`src/rtl/div_driver.sv`:
```
// Stimulus master and multiply-only checker for the Q10.10 fractional divider.
// Optional watchdog on the result wait is enabled by defining DIV_DRV_TIMEOUT_EN.
module div_driver #(
  parameter int unsigned NUM_VECTORS  = 64,
  parameter logic [15:0] SEED         = 16'hACE1,
  parameter int unsigned VALID_CYCLES = 1,
  parameter int unsigned TIMEOUT      = 64
) (
  input  logic        clk,
  input  logic        rst_n,
  input  logic        start,
  output logic        busy,
  output logic        done,
  output logic        dut_in_valid,
  output logic [9:0]  dut_in_data_1,
  output logic [2:0]  dut_in_data_2,
  input  logic        dut_out_valid,
  input  logic [19:0] dut_out_data,
  output logic [15:0] pass_cnt,
  output logic [15:0] fail_cnt,
  output logic        err_flag
);

  typedef enum logic [2:0] {
    S_IDLE,
    S_DRIVE,
    S_WAIT,
    S_CHECK,
    S_GAP,
    S_DONE
  } state_t;

  localparam logic [3:0]  LP_VC_LAST = 4'(VALID_CYCLES - 1);
  localparam logic [15:0] LP_NVEC    = 16'(NUM_VECTORS);
  localparam logic [15:0] LP_TO_LAST = 16'(TIMEOUT - 1);

`ifdef DIV_DRV_TIMEOUT_EN
  localparam bit LP_WDOG_EN = 1'b1;
`else
  localparam bit LP_WDOG_EN = 1'b0;
`endif

  state_t      r_state;
  state_t      w_next;
  logic [15:0] r_lfsr;
  logic [9:0]  r_d1;
  logic [2:0]  r_d2;
  logic [19:0] r_q_p0;
  logic        r_ov_d;
  logic [15:0] r_vec;
  logic [15:0] r_pass;
  logic [15:0] r_fail;
  logic        r_err;
  logic [3:0]  r_vcnt;
  logic [15:0] r_wdog;
  logic        w_rise;
  logic        w_pass;
  logic        w_timeout;
  logic        w_last_vec;

  function automatic logic [15:0] sat_inc(input logic [15:0] v);
    return (v == 16'hFFFF) ? v : v + 16'd1;
  endfunction

  function automatic logic [15:0] lfsr_step(input logic [15:0] v);
    return v[0] ? ((v >> 1) ^ 16'hB400) : (v >> 1);
  endfunction

  function automatic logic [2:0] divisor_of(input logic [2:0] v);
    return (v == 3'd0) ? 3'd1 : v;
  endfunction

  // Q is the floor quotient iff Q*d <= N < (Q+1)*d; no divider needed.
  function automatic logic quotient_ok(input logic [19:0] q, input logic [9:0] dd,
                                       input logic [2:0] dv);
    logic [22:0] n;
    logic [22:0] lo;
    logic [22:0] hi;
    n  = {3'b000, dd, 10'b0};
    lo = {3'b000, q} * {20'b0, dv};
    hi = ({3'b000, q} + 23'd1) * {20'b0, dv};
    return (lo <= n) && (hi > n);
  endfunction

  assign w_rise     = dut_out_valid & ~r_ov_d;
  assign w_pass     = quotient_ok(r_q_p0, r_d1, r_d2);
  assign w_last_vec = (r_vec == LP_NVEC);
  assign w_timeout  = LP_WDOG_EN && (r_state == S_WAIT) && (r_wdog == LP_TO_LAST);

  always_ff @(posedge clk) begin
    if (!rst_n) r_state <= S_IDLE;
    else        r_state <= w_next;
  end

  always_comb begin
    w_next       = r_state;
    busy         = 1'b0;
    done         = 1'b0;
    dut_in_valid = 1'b0;
    case (r_state)
      S_IDLE: begin
        if (start) w_next = S_DRIVE;
      end
      S_DRIVE: begin
        busy         = 1'b1;
        dut_in_valid = 1'b1;
        if (r_vcnt == LP_VC_LAST) w_next = S_WAIT;
      end
      S_WAIT: begin
        busy = 1'b1;
        if (w_rise)         w_next = S_CHECK;
        else if (w_timeout) w_next = S_DONE;
      end
      S_CHECK: begin
        busy   = 1'b1;
        w_next = S_GAP;
      end
      S_GAP: begin
        busy = 1'b1;
        if (!dut_out_valid) w_next = w_last_vec ? S_DONE : S_DRIVE;
      end
      S_DONE: begin
        done = 1'b1;
        if (start) w_next = S_DRIVE;
      end
      default: w_next = S_IDLE;
    endcase
  end

  // Stage p0: quotient capture on the first high cycle of the result strobe.
  always_ff @(posedge clk) begin
    if (r_state == S_WAIT && w_rise) r_q_p0 <= dut_out_data;
  end

  always_ff @(posedge clk) begin
    if (!rst_n) begin
      r_lfsr <= SEED;
      r_d1   <= 10'd0;
      r_d2   <= 3'd0;
      r_ov_d <= 1'b0;
      r_vec  <= 16'd0;
      r_pass <= 16'd0;
      r_fail <= 16'd0;
      r_err  <= 1'b0;
      r_vcnt <= 4'd0;
    end else begin
      r_ov_d <= dut_out_valid;
      case (r_state)
        S_IDLE, S_DONE: begin
          if (start) begin
            r_lfsr <= SEED;
            r_d1   <= SEED[9:0];
            r_d2   <= divisor_of(SEED[12:10]);
            r_vec  <= 16'd0;
            r_pass <= 16'd0;
            r_fail <= 16'd0;
            r_err  <= 1'b0;
            r_vcnt <= 4'd0;
          end
        end
        S_DRIVE: r_vcnt <= r_vcnt + 4'd1;
        S_WAIT: begin
          if (!w_rise && w_timeout) begin
            r_fail <= sat_inc(r_fail);
            r_err  <= 1'b1;
          end
        end
        // Stage p1: verdict on the captured quotient, then advance the sequence.
        S_CHECK: begin
          if (w_pass) begin
            r_pass <= sat_inc(r_pass);
          end else begin
            r_fail <= sat_inc(r_fail);
            r_err  <= 1'b1;
          end
          r_lfsr <= lfsr_step(r_lfsr);
          r_vec  <= r_vec + 16'd1;
        end
        S_GAP: begin
          if (!dut_out_valid && !w_last_vec) begin
            r_d1   <= r_lfsr[9:0];
            r_d2   <= divisor_of(r_lfsr[12:10]);
            r_vcnt <= 4'd0;
          end
        end
        default: ;
      endcase
    end
  end

  // Watchdog is held at zero outside WAIT and whenever the feature is off.
  always_ff @(posedge clk) begin
    if (!rst_n || !LP_WDOG_EN || r_state != S_WAIT) r_wdog <= 16'd0;
    else                                            r_wdog <= r_wdog + 16'd1;
  end

  assign dut_in_data_1 = r_d1;
  assign dut_in_data_2 = r_d2;
  assign pass_cnt      = r_pass;
  assign fail_cnt      = r_fail;
  assign err_flag      = r_err;

endmodule

```
`config.mk`:
```
export PLATFORM = ihp-sg13g2
export DESIGN_NAME = div_driver
export DESIGN_NICKNAME = d
export VERILOG_FILES = /design/src/rtl/div_driver.sv
export SDC_FILE = /design/constraint.sdc
export NUM_CORES = 1
export LEC_CHECK = 0
export ABC_AREA = 1
export BUFFER_PORTS_ARGS = -buffer_cell sg13g2_buf_2
export CORE_ASPECT_RATIO = 1.25
export CORE_MARGIN = 18
export CORE_UTILIZATION = 30
export CTS_BUF_LIST = sg13g2_buf_4 sg13g2_buf_8 sg13g2_buf_16
export DETAILED_ROUTE_END_ITERATION = 10
export HOLD_SLACK_MARGIN = 0.05
export SLEW_MARGIN = 15
export SYNTH_ARGS = -nofsm -noshare
export SYNTH_HDL_FRONTEND = slang
export SYNTH_SLANG_ARGS = --single-unit
```
`constraint.sdc`:
```
create_clock -name clk -period 8.5 [get_ports clk]
set_input_delay 0.425 -clock clk [delete_from_list [all_inputs] [get_ports clk]]
set_output_delay 0.425 -clock clk [all_outputs]
set_load 0.02 [all_outputs]
```
======== After elaboration in Yosys (flattened, before gate mapping) ========
Cells that the tools add are included.
word-level totals
  bits in registers ....................... 106
  bits of input ports ..................... 24
  output and inout bits ................... 49
cells by class
  add/sub/neg operators ................... 5
  multiply operators ...................... 2
  order comparisons ....................... 2
  equal/unequal tests ..................... 17
  mux-type cells .......................... 33
  bitwise logic cells ..................... 3
  reduce and logical (&&, ||, !) cells .... 20
operator list
  operator               count
  $pmux 16 s2            4
  $mux 16                7
  $add 16x1->16 const B  3
  $eq 16x16->1 const B   2
  $mux 3                 8
  $gt 23x20->1           1
  $le 23x20->1           1
  $mul 20x3->23          1
  $mul 21x3->23          1
  $add 20x1->21 const B  1
  $mux 10                2
  $pmux 10 s2            1
  $eq 16x7->1 const B    1
  $ne 2x2->1 const B     8
  $pmux 3 s5             1
  $pmux 4 s3             1
  $reduce_and 4->1       3
  $reduce_and 3->1       3
  $mux 4                 2
  $eq 3x2->1 const B     2
  $eq 3x3->1 const B     2
  $logic_not 3->1        2
  $pmux 3 s2             1
  $mux 1                 5
  15 further kinds       19

======== Logic depth before layout (Yosys ltp) ========
Gate-level depths: netlist (run 1).
  depth after elaboration ................. 6
  mapped depth ............................ 43
  mapped depth without buffers ............ 40

======== Worst setup path before layout (run 1) ========
OpenSTA, ideal clock, no wires.
  path kind ............................... register to register
  from .................................... reg r_q_p0[0]
  to ...................................... reg r_fail[10], in the netlist fail_cnt[10]
  data arrival time ....................... 2914 ps
  data required time ...................... 8382 ps
  path slack .............................. 5468 ps
  stages on the path, launching flop included .. 33
  buffers on the path ..................... 4
  path through ............................ dfrbpq_1 buf_8 nand2_2 nor3_2 nand4_1 buf_2 nor2_2 nand3_1 nor2_2 nand3_1 nand3b_1 nand2b_2 xnor2_1 nor2_2 xor2_1 inv_1 o21ai_1 xor2_1 nand3_1 nand3_1 nand2_2 a21oi_2 nand2_2 nand2_2 nand2_2 nand2_2 nand3_1 buf_8 nand2_2 buf_8 nand2_2 nand2_2 nor2b_2
between the ends
  word-level cells in the longest chain between the ends .. 6
  elaborated cells between the ends (all ways) .. 8
RTL lines
  what                            line  source
  start, declared                 48    logic [19:0] r_q_p0;
  start signal, assigned          132   if (r_state == S_WAIT && w_rise) r_q_p0 <= dut_out_data;
  $add 20x1->21                   81    hi = ({3'b000, q} + 23'd1) * {20'b0, dv};
  $mul 21x3->23                   81
  $gt 23x20->1                    82    return (lo <= n) && (hi > n);
  $logic_and 1x1->1 (*)           82
  $ne 2x2->1 (no line) (*)        n/a
  $reduce_and 4->1 (no line) (*)  n/a
  end signal, assigned            164   r_fail <= sat_inc(r_fail);
  end signal, assigned            173   r_fail <= sat_inc(r_fail);
  end, declared                   52    logic [15:0] r_fail;
Every way passes the cells marked *; elsewhere a longest branch is shown, timed or not.
A chain may end at the register's enable or synchronous reset.

======== Worst setup path in the final report (run 1) ========
  from .................................... reg r_q_p0[1]
  to ...................................... reg r_fail[12], in the netlist fail_cnt[12]
Same word-level chain as after synthesis.

==> flow_summary.toml, run 1 <==
[drt]
wl_metal2_um = 18900
first_pass_iters = 5
wl_metal4_um = 1190
drtAntennaViolNets = 0
routedWlPerCell_um = 20.4
dr_wl_metal3_um = 12300
drt_wl_total_um = 32300
avgViaCountPerCell = 5.47
drt_iter0_markers = 427
vias = 8677
remaining_drc_errors = 0

[synthesis]
synth_top_flop_cell = "dfrbpq_1"
ys_types = 34
synth_top_area_share_pct = 32.0
synth-seq-area-share_pct = 32.0
synth_area_leader_cell = "dfrbpq_1"
ys.warnings.count = 1
netlist_area_mm2 = 0.0162
syn_avg_cell_area_um2 = 11.7
synthCells = 1391
synth_area_leaders = "dfrbpq_1, nand2_1, nor2_1"
synth-seq-cells = 106

[placement]
dp_slack_ps = 4530
place_area_mm2 = 0.0175
placed_cells = 1564
gp_congestion = 0.495
dp_hpwl_um = 26600
portBuffers = 72

[floorplanning]
die_h_um = 296
core_area_mm2 = 0.0534
initial_core_util_pct = 30.4
ios = 73
fp-row-count = 68
n_tap_cell = 0
die_x_um = 244
die_area_mm2 = 0.0723

[sta]
drv_fanout = 1
hold_viol = 0
max_slew.worst_pin.slew_ps = 412
rsz0062_at_grt = "false"
setup_viol = 0
fin_worst_skew_ps = 7.95
fin_crit_sh_pct = 47.0
fmax_ghz = 0.250
fin_crit_ps = 4000
finalSetupTns_ps = 0
setup_ws_ps = 4500
slew_violations = 0
slew_headroom_pct = 83.6

[finish]
layout.filler_cells = 3610
layout.cells.non_filler = 1587
syn2layout_area_growth_pct = 12.6
drive_gt1_share_pct = 8.82
diodes = 0
fin_area_mm2 = 0.0183
final_nets = 1607
fin_util_pct = 34.2

[worst_setup_path]
cp-start-kind = "register"
worst_setup_path_startpoint = "r_q_p0[1]"
crit_path_end_kind = "register"
slowest_stage = "dfrbpq_1"
required_ps = 8690
critPathBufInv = 1
max_stage_delay_ps = 270
critPathMaxFanout = 8
critPathKind = "reg2reg"
r2r-start = "r_q_p0[1]"
critPathTopFamily = "simple AND/OR/NAND/NOR gates"
cpMostUsedCell = "nand2_2"
arrival_ps = 4190

[hold_path]
hold_path_class = "in2reg"
min_from = "dut_out_valid"

[clock_network]
cts_buffers = 17
root_buffer = "buf_8"
clk_pin_slew_ps = 30
ctsLongestPathBuffers = 2
h-tree-depth = 4
postCtsHoldBufs = 0
cts_tree = "built"
cts_setup_buffers = 0
cts_num_sinks = 106
post_cts_resize_count = 0
clk_latency_ps = 300

[power]
max-vdd-ir-drop_mv = 4.05
leakagePower_nw = 2250
power_density_mw_per_mm2 = 141

[global_routing]
antenna_found_initial = 0
grt_overflow_total = 0
grt_pass1_vias = 8328
grt_pass1_wl_um = 51800
grt_max_degree = 17
gr-usage-all-layers_pct = 5.95

[run_status]
status = "complete, but fails checks"
violations = "max-fanout violations"

[job]
drv_cap = 0
[through the flow]
| stage | power, mW | hold WS (ps) |
|---|---|---|
| floorplan | 1.87 | 270 |
| global placement | 2.12 | 282 |
| detailed placement | 2.14 | 299 |
| CTS | 2.59 | 249 |
| global route | 2.78 | 248 |
| finish | 2.57 | 285 |
[layout make-up]
class / instances / area, um^2 / share of cell area [%]
clock inverters: 6 / 32.7 / 0.179
tie cells: 106 / 769 / 4.21
clock buffers: 17 / 749 / 4.10
multi-input cells: 1071 / 9650 / 52.8
inverters: 155 / 849 / 4.64
flip-flops and latches: 106 / 5190 / 28.4
repair buffers: 126 / 1050 / 5.71
[placed cells by master, fill, tap and decap left out, drive strengths merged, types with 8 or more instances in the layout]
cell / n
a21o: 10
a21oi: 104
a221oi: 8
a22oi: 23
and2: 11
buf: 143
dfrbpq: 106
inv: 161
nand2: 351
nand2b: 37
nand3: 93
nand3b: 11
nor2: 186
nor2b: 42
nor3: 24
o21ai: 50
or2: 12
tiehi: 106
xnor2: 60
xor2: 31
[synthesized netlist by cell type (all sizes together), types with 8 or more instances]
| library cell | n |
|---|---|
| nor2b | 42 |
| nor3 | 24 |
| xor2 | 31 |
| o21ai | 50 |
| nor2 | 186 |
| inv | 155 |
| a221oi | 8 |
| xnor2 | 60 |
| nand2b | 37 |
| a21o | 10 |
| nand2 | 351 |
| dfrbpq | 106 |
| buf | 58 |
| a22oi | 23 |
| nand3b | 11 |
| a21oi | 104 |
| and2 | 11 |
| or2 | 12 |
| nand3 | 93 |
[worst min-delay path, delay by kind of cell]
kind | cells | cell delay (ps)
buf+inv | 2 | 100
simple gates | 1 | 30
[cell families after synthesis]
group / after synthesis / share of synthesized area, %
AOI/OAI and AO/OA: 195 / 11.7
xor gates and xnor gates: 91 / 8.13
buffers and inverters: 213 / 8.59
DFF: 106 / 32.0
muxes: 5 / 0.558
other: 1 / 0.0447
and+or+nand+nor: 780 / 39.1
[worst paths after layout]
kind	slack (ps)	to	depth (start not counted)
min	280	r_ov_d	3
min reg2reg	300	r_vcnt[3]	2
max	4500	fail_cnt[12]	30
max reg2reg	4500	fail_cnt[12]	30
[registers in the layout (all words and copies together), names as in the netlist]
name           cells
r_ov_d             1
r_vec             16
dut_in_data_2      3
r_state            3
r_lfsr            16
err_flag           1
pass_cnt          16
r_vcnt             4
dut_in_data_1     10
fail_cnt          16
r_q_p0            20
[metal layers]
metal	vias to the layer above	part of all wire (%)	GRT usage, %
Metal1	4767	-	-
Metal2	3721	58	16.1
Metal3	189	38	8.37
Metal4	0	3.7	0.0410
Metal5	-	0	0
[where the power goes]
| part | total (mW) | internal (mW) | switching [mW] |
|---|---|---|---|
| Combinational | 1.24 | 0.479 | 0.760 |
| Sequential | 0.893 | 0.809 | 0.0839 |
| Clock | 0.442 | 0.284 | 0.156 |
| Total | 2.57 | 1.57 | 0.999 |
(Power assumes the default switching activity.)
==> run 2: changes to the inputs <==
==> constraint.sdc (replaced) <==
create_clock -name clk -period 3.35 [get_ports clk]
set_input_delay 0.1675 -clock clk [delete_from_list [all_inputs] [get_ports clk]]
set_output_delay 0.1675 -clock clk [all_outputs]
set_load 0.02 [all_outputs]
==> run 2 against run 1 <==
  * The flow finishes with violations (max-fanout violations, negative setup slack)
  * Die area unchanged
  * Critical endpoint is now fail_cnt[1]
  * Clock power rose to 2.5 times the previous value
  * Maximum frequency up 19%
==> flow_summary.toml, run 2 (synthesized netlist as in run 1, its figures left out) <==
[worst_setup_path]
cp-start-kind = "register"
r2r_end = "fail_cnt[1]"
slowest_stage = "dfrbpq_2"
critPathKind = "reg2reg"
max_stage_delay_ps = 200
critPathMaxFanout = 4
cpMostUsedCell = "nand2_1"
ff2ff_path_depth = 37
arrival_ps = 3530
reg2reg_slack_ps = -7
crit_path_end_kind = "register"
r2r-start = "r_q_p0[0]"
required_ps = 3520

[sta]
fin_crit_ps = 3360
slew_violations = 0
rsz0062_at_grt = "true"
drv_fanout = 1
holdWs_ps = 84.2
fmax_ghz = 0.298
setup_viol = 1
fin_worst_skew_ps = 5.52
hold_viol = 0
max_slew.worst_pin.slew_ps = 453
setup_ws_ps = -6.55
slew_headroom_pct = 81.9
fin_crit_sh_pct = 100

[drt]
drt_iter0_markers = 419
routedWlPerCell_um = 19.4
remaining_drc_errors = 0
first_pass_iters = 4
drtAntennaViolNets = 0
avgViaCountPerCell = 5.28
drt_wl_total_um = 34100
vias = 9279

[finish]
diodes = 0
final_common_cell = "nand2_1"
largest-register = "r_q_p0"
syn2layout_area_growth_pct = 24.4
final_nets = 1776
drive_gt1_share_pct = 13.5
largest_reg_flops = 20
final_cell_mix = "nand2_1, buf_1, nor2_1"

[global_routing]
grt_pass1_wl_um = 53300
gr-usage-all-layers_pct = 6.06
antenna_found_initial = 0
grt_max_degree = 17
grt_pass1_vias = 8841
grt_overflow_total = 0

[run_status]
violations = "max-fanout violations, negative setup slack"
status = "complete, but fails checks"

[power]
power_density_mw_per_mm2 = 352
max-vdd-ir-drop_mv = 17.1
leakagePower_nw = 2150

[placement]
dp_slack_ps = -83.3
dp_hpwl_um = 27200
gp_congestion = 0.499
portBuffers = 72

[hold_path]
hold_path_class = "in2reg"
hold_end = "r_q_p0[1]"
min_from = "dut_out_data[1]"
holdPathStages = 3

[floorplanning]
die_h_um = 296
initial_core_util_pct = 30.4
die_area_mm2 = 0.0723
core_area_mm2 = 0.0534
n_tap_cell = 0
ios = 73
die_x_um = 244
fp-row-count = 68

[clock_network]
cts_num_sinks = 106
cts_tree = "built"
clk_latency_ps = 300
root_buffer = "buf_8"
clk_pin_slew_ps = 30
cts_buffers = 17
h-tree-depth = 4
ctsLongestPathBuffers = 2

[job]
drv_cap = 0
==> run 2: final cells by class <==
cell class              instances  area (um^2)
clock buffers                  17          749
clock inverters                 6         32.7
fillers                      3574        33200
inverters                     155          855
multi-input cells            1071         9900
flip-flops and latches        106         5200
tie cells                     106          769
repair buffers                295         2700
==> run 2: report_power, final <==
| group | internal [mW] | total, mW | switching, mW |
|---|---|---|---|
| logic | 1.60 | 3.76 | 2.16 |
| clock network | 0.721 | 1.11 | 0.391 |
| registers | 2.06 | 2.25 | 0.189 |
==> run 2: worst max-delay path by stage <==
stage	start	endpoint	cells past startpoint
finish	r_q_p0[0]	fail_cnt[1]	37
global route	r_q_p0[2]	fail_cnt[1]	35
CTS	r_q_p0[2]	pass_cnt[4]	34
detailed placement	r_q_p0[1]	fail_cnt[1]	33
global placement	r_q_p0[1]	pass_cnt[4]	33
floorplan	r_q_p0[0]	fail_cnt[10]	32
==> run 2: timing repair <==
item,4_1_cts,5_1_grt
gates cloned,0,0
gates resized for setup,3,81
endpoints found under the hold margin,16,1
pin swaps,3,44
setup endpoints to repair,31,32
setup buffers,5,28
hold buffers,16,1
==> run 2: stage by stage <==
stage / instance area, um^2 / setup TNS [ps] / std cells / total power, mW / utilization [%]
after floorplan: 17000 / 0 / 1496 / 4.75 / -
after global placement: 18500 / -1540 / 1683 / 5.67 / 34.7
after detailed placement: 18500 / -1440 / 1683 / 5.73 / 34.7
after CTS: 19600 / 0 / 1727 / 6.91 / 36.7
after global routing: 20200 / -9180 / 1756 / 7.64 / 37.8
final: 20200 / -6.55 / 1756 / 7.12 / 37.8
==> run 2: critical path: cells and delay by family (launching register included) <==
| kind | cells | cell delay, ps |
|---|---|---|
| AO/OA/AOI/OAI | 1 | 80 |
| XOR/XNOR | 4 | 510 |
| buffers and inverters | 7 | 620 |
| flip-flops | 1 | 200 |
| AND/OR/NAND/NOR | 25 | 1800 |
==> run 2: metal layers <==
metal / share of wire, % / up-vias / wire length (um) / track usage (%)
Metal3: 38 / 193 / 12900 / 8.78
Metal1: - / 5117 / - / -
Metal5: 0.012 / - / 4 / 0
Metal4: 3.1 / 2 / 1040 / 0.0644
Metal2: 59 / 3967 / 20200 / 16.1
==> run 3: changes to the inputs <==
--- a/config.mk
+++ b/config.mk
@@ -13,6 +13,7 @@
 export CTS_BUF_LIST = sg13g2_buf_4 sg13g2_buf_8 sg13g2_buf_16
 export DETAILED_ROUTE_END_ITERATION = 10
 export HOLD_SLACK_MARGIN = 0.05
+export SETUP_SLACK_MARGIN = 0.4
 export SLEW_MARGIN = 15
 export SYNTH_ARGS = -nofsm -noshare
 export SYNTH_HDL_FRONTEND = slang
==> run 3 against run 2 <==
  * The flow finishes with violations (max-fanout violations)
  * Worst hold slack got worse by 11 ps
  * Maximum frequency rose by 1.1%
  * Combinational power fell by 2%
  * Sequential share of layout area barely moved
  * Wire length rose by 0.73%
  * Sequential cell count did not move
  * Clock skew rose by 1.4 ps
  * Clock-buffer cell count did not move
  * Worst setup slack improved by 38 ps
  * Critical path type unchanged
==> flow_summary.toml, run 3 (synthesized netlist as in run 1, its figures left out) <==
[sta]
finalSetupTns_ps = 0
fin_worst_skew_ps = 6.96
setup_viol = 0
slew_headroom_pct = 80.4
setup_ws_ps = 31.1
slew_violations = 0
hold_viol = 0
drv_fanout = 1
fin_crit_ps = 3320
fmax_ghz = 0.301
fin_crit_sh_pct = 99.1
max_slew.worst_pin.slew_ps = 491
rsz0062_at_grt = "true"

[finish]
syn2layout_area_growth_pct = 24.4
final_common_cell = "nand2_1"
largest-register = "r_q_p0"
final_nets = 1798
largest_reg_flops = 20
drive_gt1_share_pct = 12.1
final_cell_mix = "nand2_1, buf_1, nor2_1"
layout.filler_cells = 3584
diodes = 0

[clock_network]
cts_num_sinks = 106
cts_buffers = 17
clk_latency_ps = 300
cts_tree = "built"
h-tree-depth = 4
ctsLongestPathBuffers = 2
clk_pin_slew_ps = 30
root_buffer = "buf_8"

[power]
max-vdd-ir-drop_mv = 7.73
leakagePower_nw = 2140
power_density_mw_per_mm2 = 350

[drt]
remaining_drc_errors = 0
drt_iter0_markers = 476
first_pass_iters = 5
routedWlPerCell_um = 19.3
vias = 9353
drtAntennaViolNets = 0
avgViaCountPerCell = 5.26
drt_wl_total_um = 34400

[worst_setup_path]
crit_path_end_kind = "register"
arrival_ps = 3510
slowest_stage = "dfrbpq_2"
critPathKind = "reg2reg"
critPathMaxFanout = 5
worst_setup_path_startpoint = "r_q_p0[0]"
r2r-start = "r_q_p0[0]"
r2r_end = "fail_cnt[5]"
max_stage_delay_ps = 210
crit_end = "fail_cnt[5]"
required_ps = 3540
cp-start-kind = "register"
reg2reg_slack_ps = 30
cpMostUsedCell = "nand2_2"
ff2ff_path_depth = 30

[placement]
gp_congestion = 0.493
portBuffers = 72
dp_hpwl_um = 27100
dp_slack_ps = -65.5

[global_routing]
grt_overflow_total = 0
grt_max_degree = 17
gr-usage-all-layers_pct = 6.32
grt_pass1_wl_um = 55300
antenna_found_initial = 0
grt_pass1_vias = 9159

[floorplanning]
fp-row-count = 68
core_area_mm2 = 0.0534
die_area_mm2 = 0.0723
die_h_um = 296
n_tap_cell = 0
die_x_um = 244
ios = 73
initial_core_util_pct = 30.4

[run_status]
status = "complete, but fails checks"
violations = "max-fanout violations"

[hold_path]
hold_path_class = "in2reg"

[job]
drv_cap = 0
run 3: area by class of cell:
cell class / instances / area [um^2] / share of cell area [%]
sequential: 106 / 5200 / 25.7
timing repair buffer: 317 / 2760 / 13.7
clock inverter: 6 / 32.7 / 0.162
clock buffer: 17 / 749 / 3.71
multi-input combinational: 1071 / 9840 / 48.7
inverter: 155 / 851 / 4.21
tie: 106 / 769 / 3.81
run 3: how the worst min path moves through the flow:
| stage | slack [ps] | cells past startpoint | from | end |
|---|---|---|---|---|
| finish | 70 | 2 | dut_out_data[12] | r_q_p0[12] |
| detailed placement | 290 | 2 | r_vcnt[3] | r_vcnt[3] |
| global route | 60 | 2 | dut_out_data[12] | r_q_p0[12] |
| CTS | 60 | 3 | dut_out_data[10] | r_q_p0[10] |
| floorplan | 250 | 2 | dut_out_valid | r_ov_d |
| global placement | 280 | 2 | r_vcnt[3] | r_vcnt[3] |
run 3: timing repair:
action                                  in CTS  in global routing
endpoints found under the hold margin       21                  0
gates cloned                                 0                  0
hold buffers                                20                  0
endpoints found under the setup margin      33                 33
resized for setup                           36                 32
setup buffers                               35                 20
pin swaps                                   25                 30
run 3: layer usage:
layer | up-vias | wire length, um | GRT usage [%]
Metal1 | 5145 | - | -
Metal2 | 3990 | 20000 | 16.9
Metal3 | 214 | 12700 | 8.94
Metal4 | 4 | 1640 | 0.176
Metal5 | - | 39 | 0
run 3: worst max-delay path: cells and delay by family, from the launching register on:
| kind | cells | cell delay, ps |
|---|---|---|
| AOI/OAI and AO/OA | 2 | 160 |
| xor gates and xnor gates | 4 | 670 |
| DFF | 1 | 210 |
| buffers and inverters | 4 | 420 |
| and+or+nand+nor | 20 | 1740 |
run 3: power by group:
part	internal, mW	switching [mW]
combinational	1.56	2.13
sequential	2.05	0.186
clock	0.721	0.405
total	4.34	2.73
run 3: metrics by stage:
step           area (um^2)  power (mW)  std cells  utilization, %  hold WS [ps]
2_1_floorplan        17000        4.76       1496               -           247
3_3_place_gp         18400        5.61       1680            34.5           283
3_5_place_dp         18400        5.67       1680            34.5           291
4_1_cts              19900        7.00       1758            37.3          55.1
5_1_grt              20200        7.60       1778            37.8          55.8
6_report             20200        7.07       1778            37.8          73.3
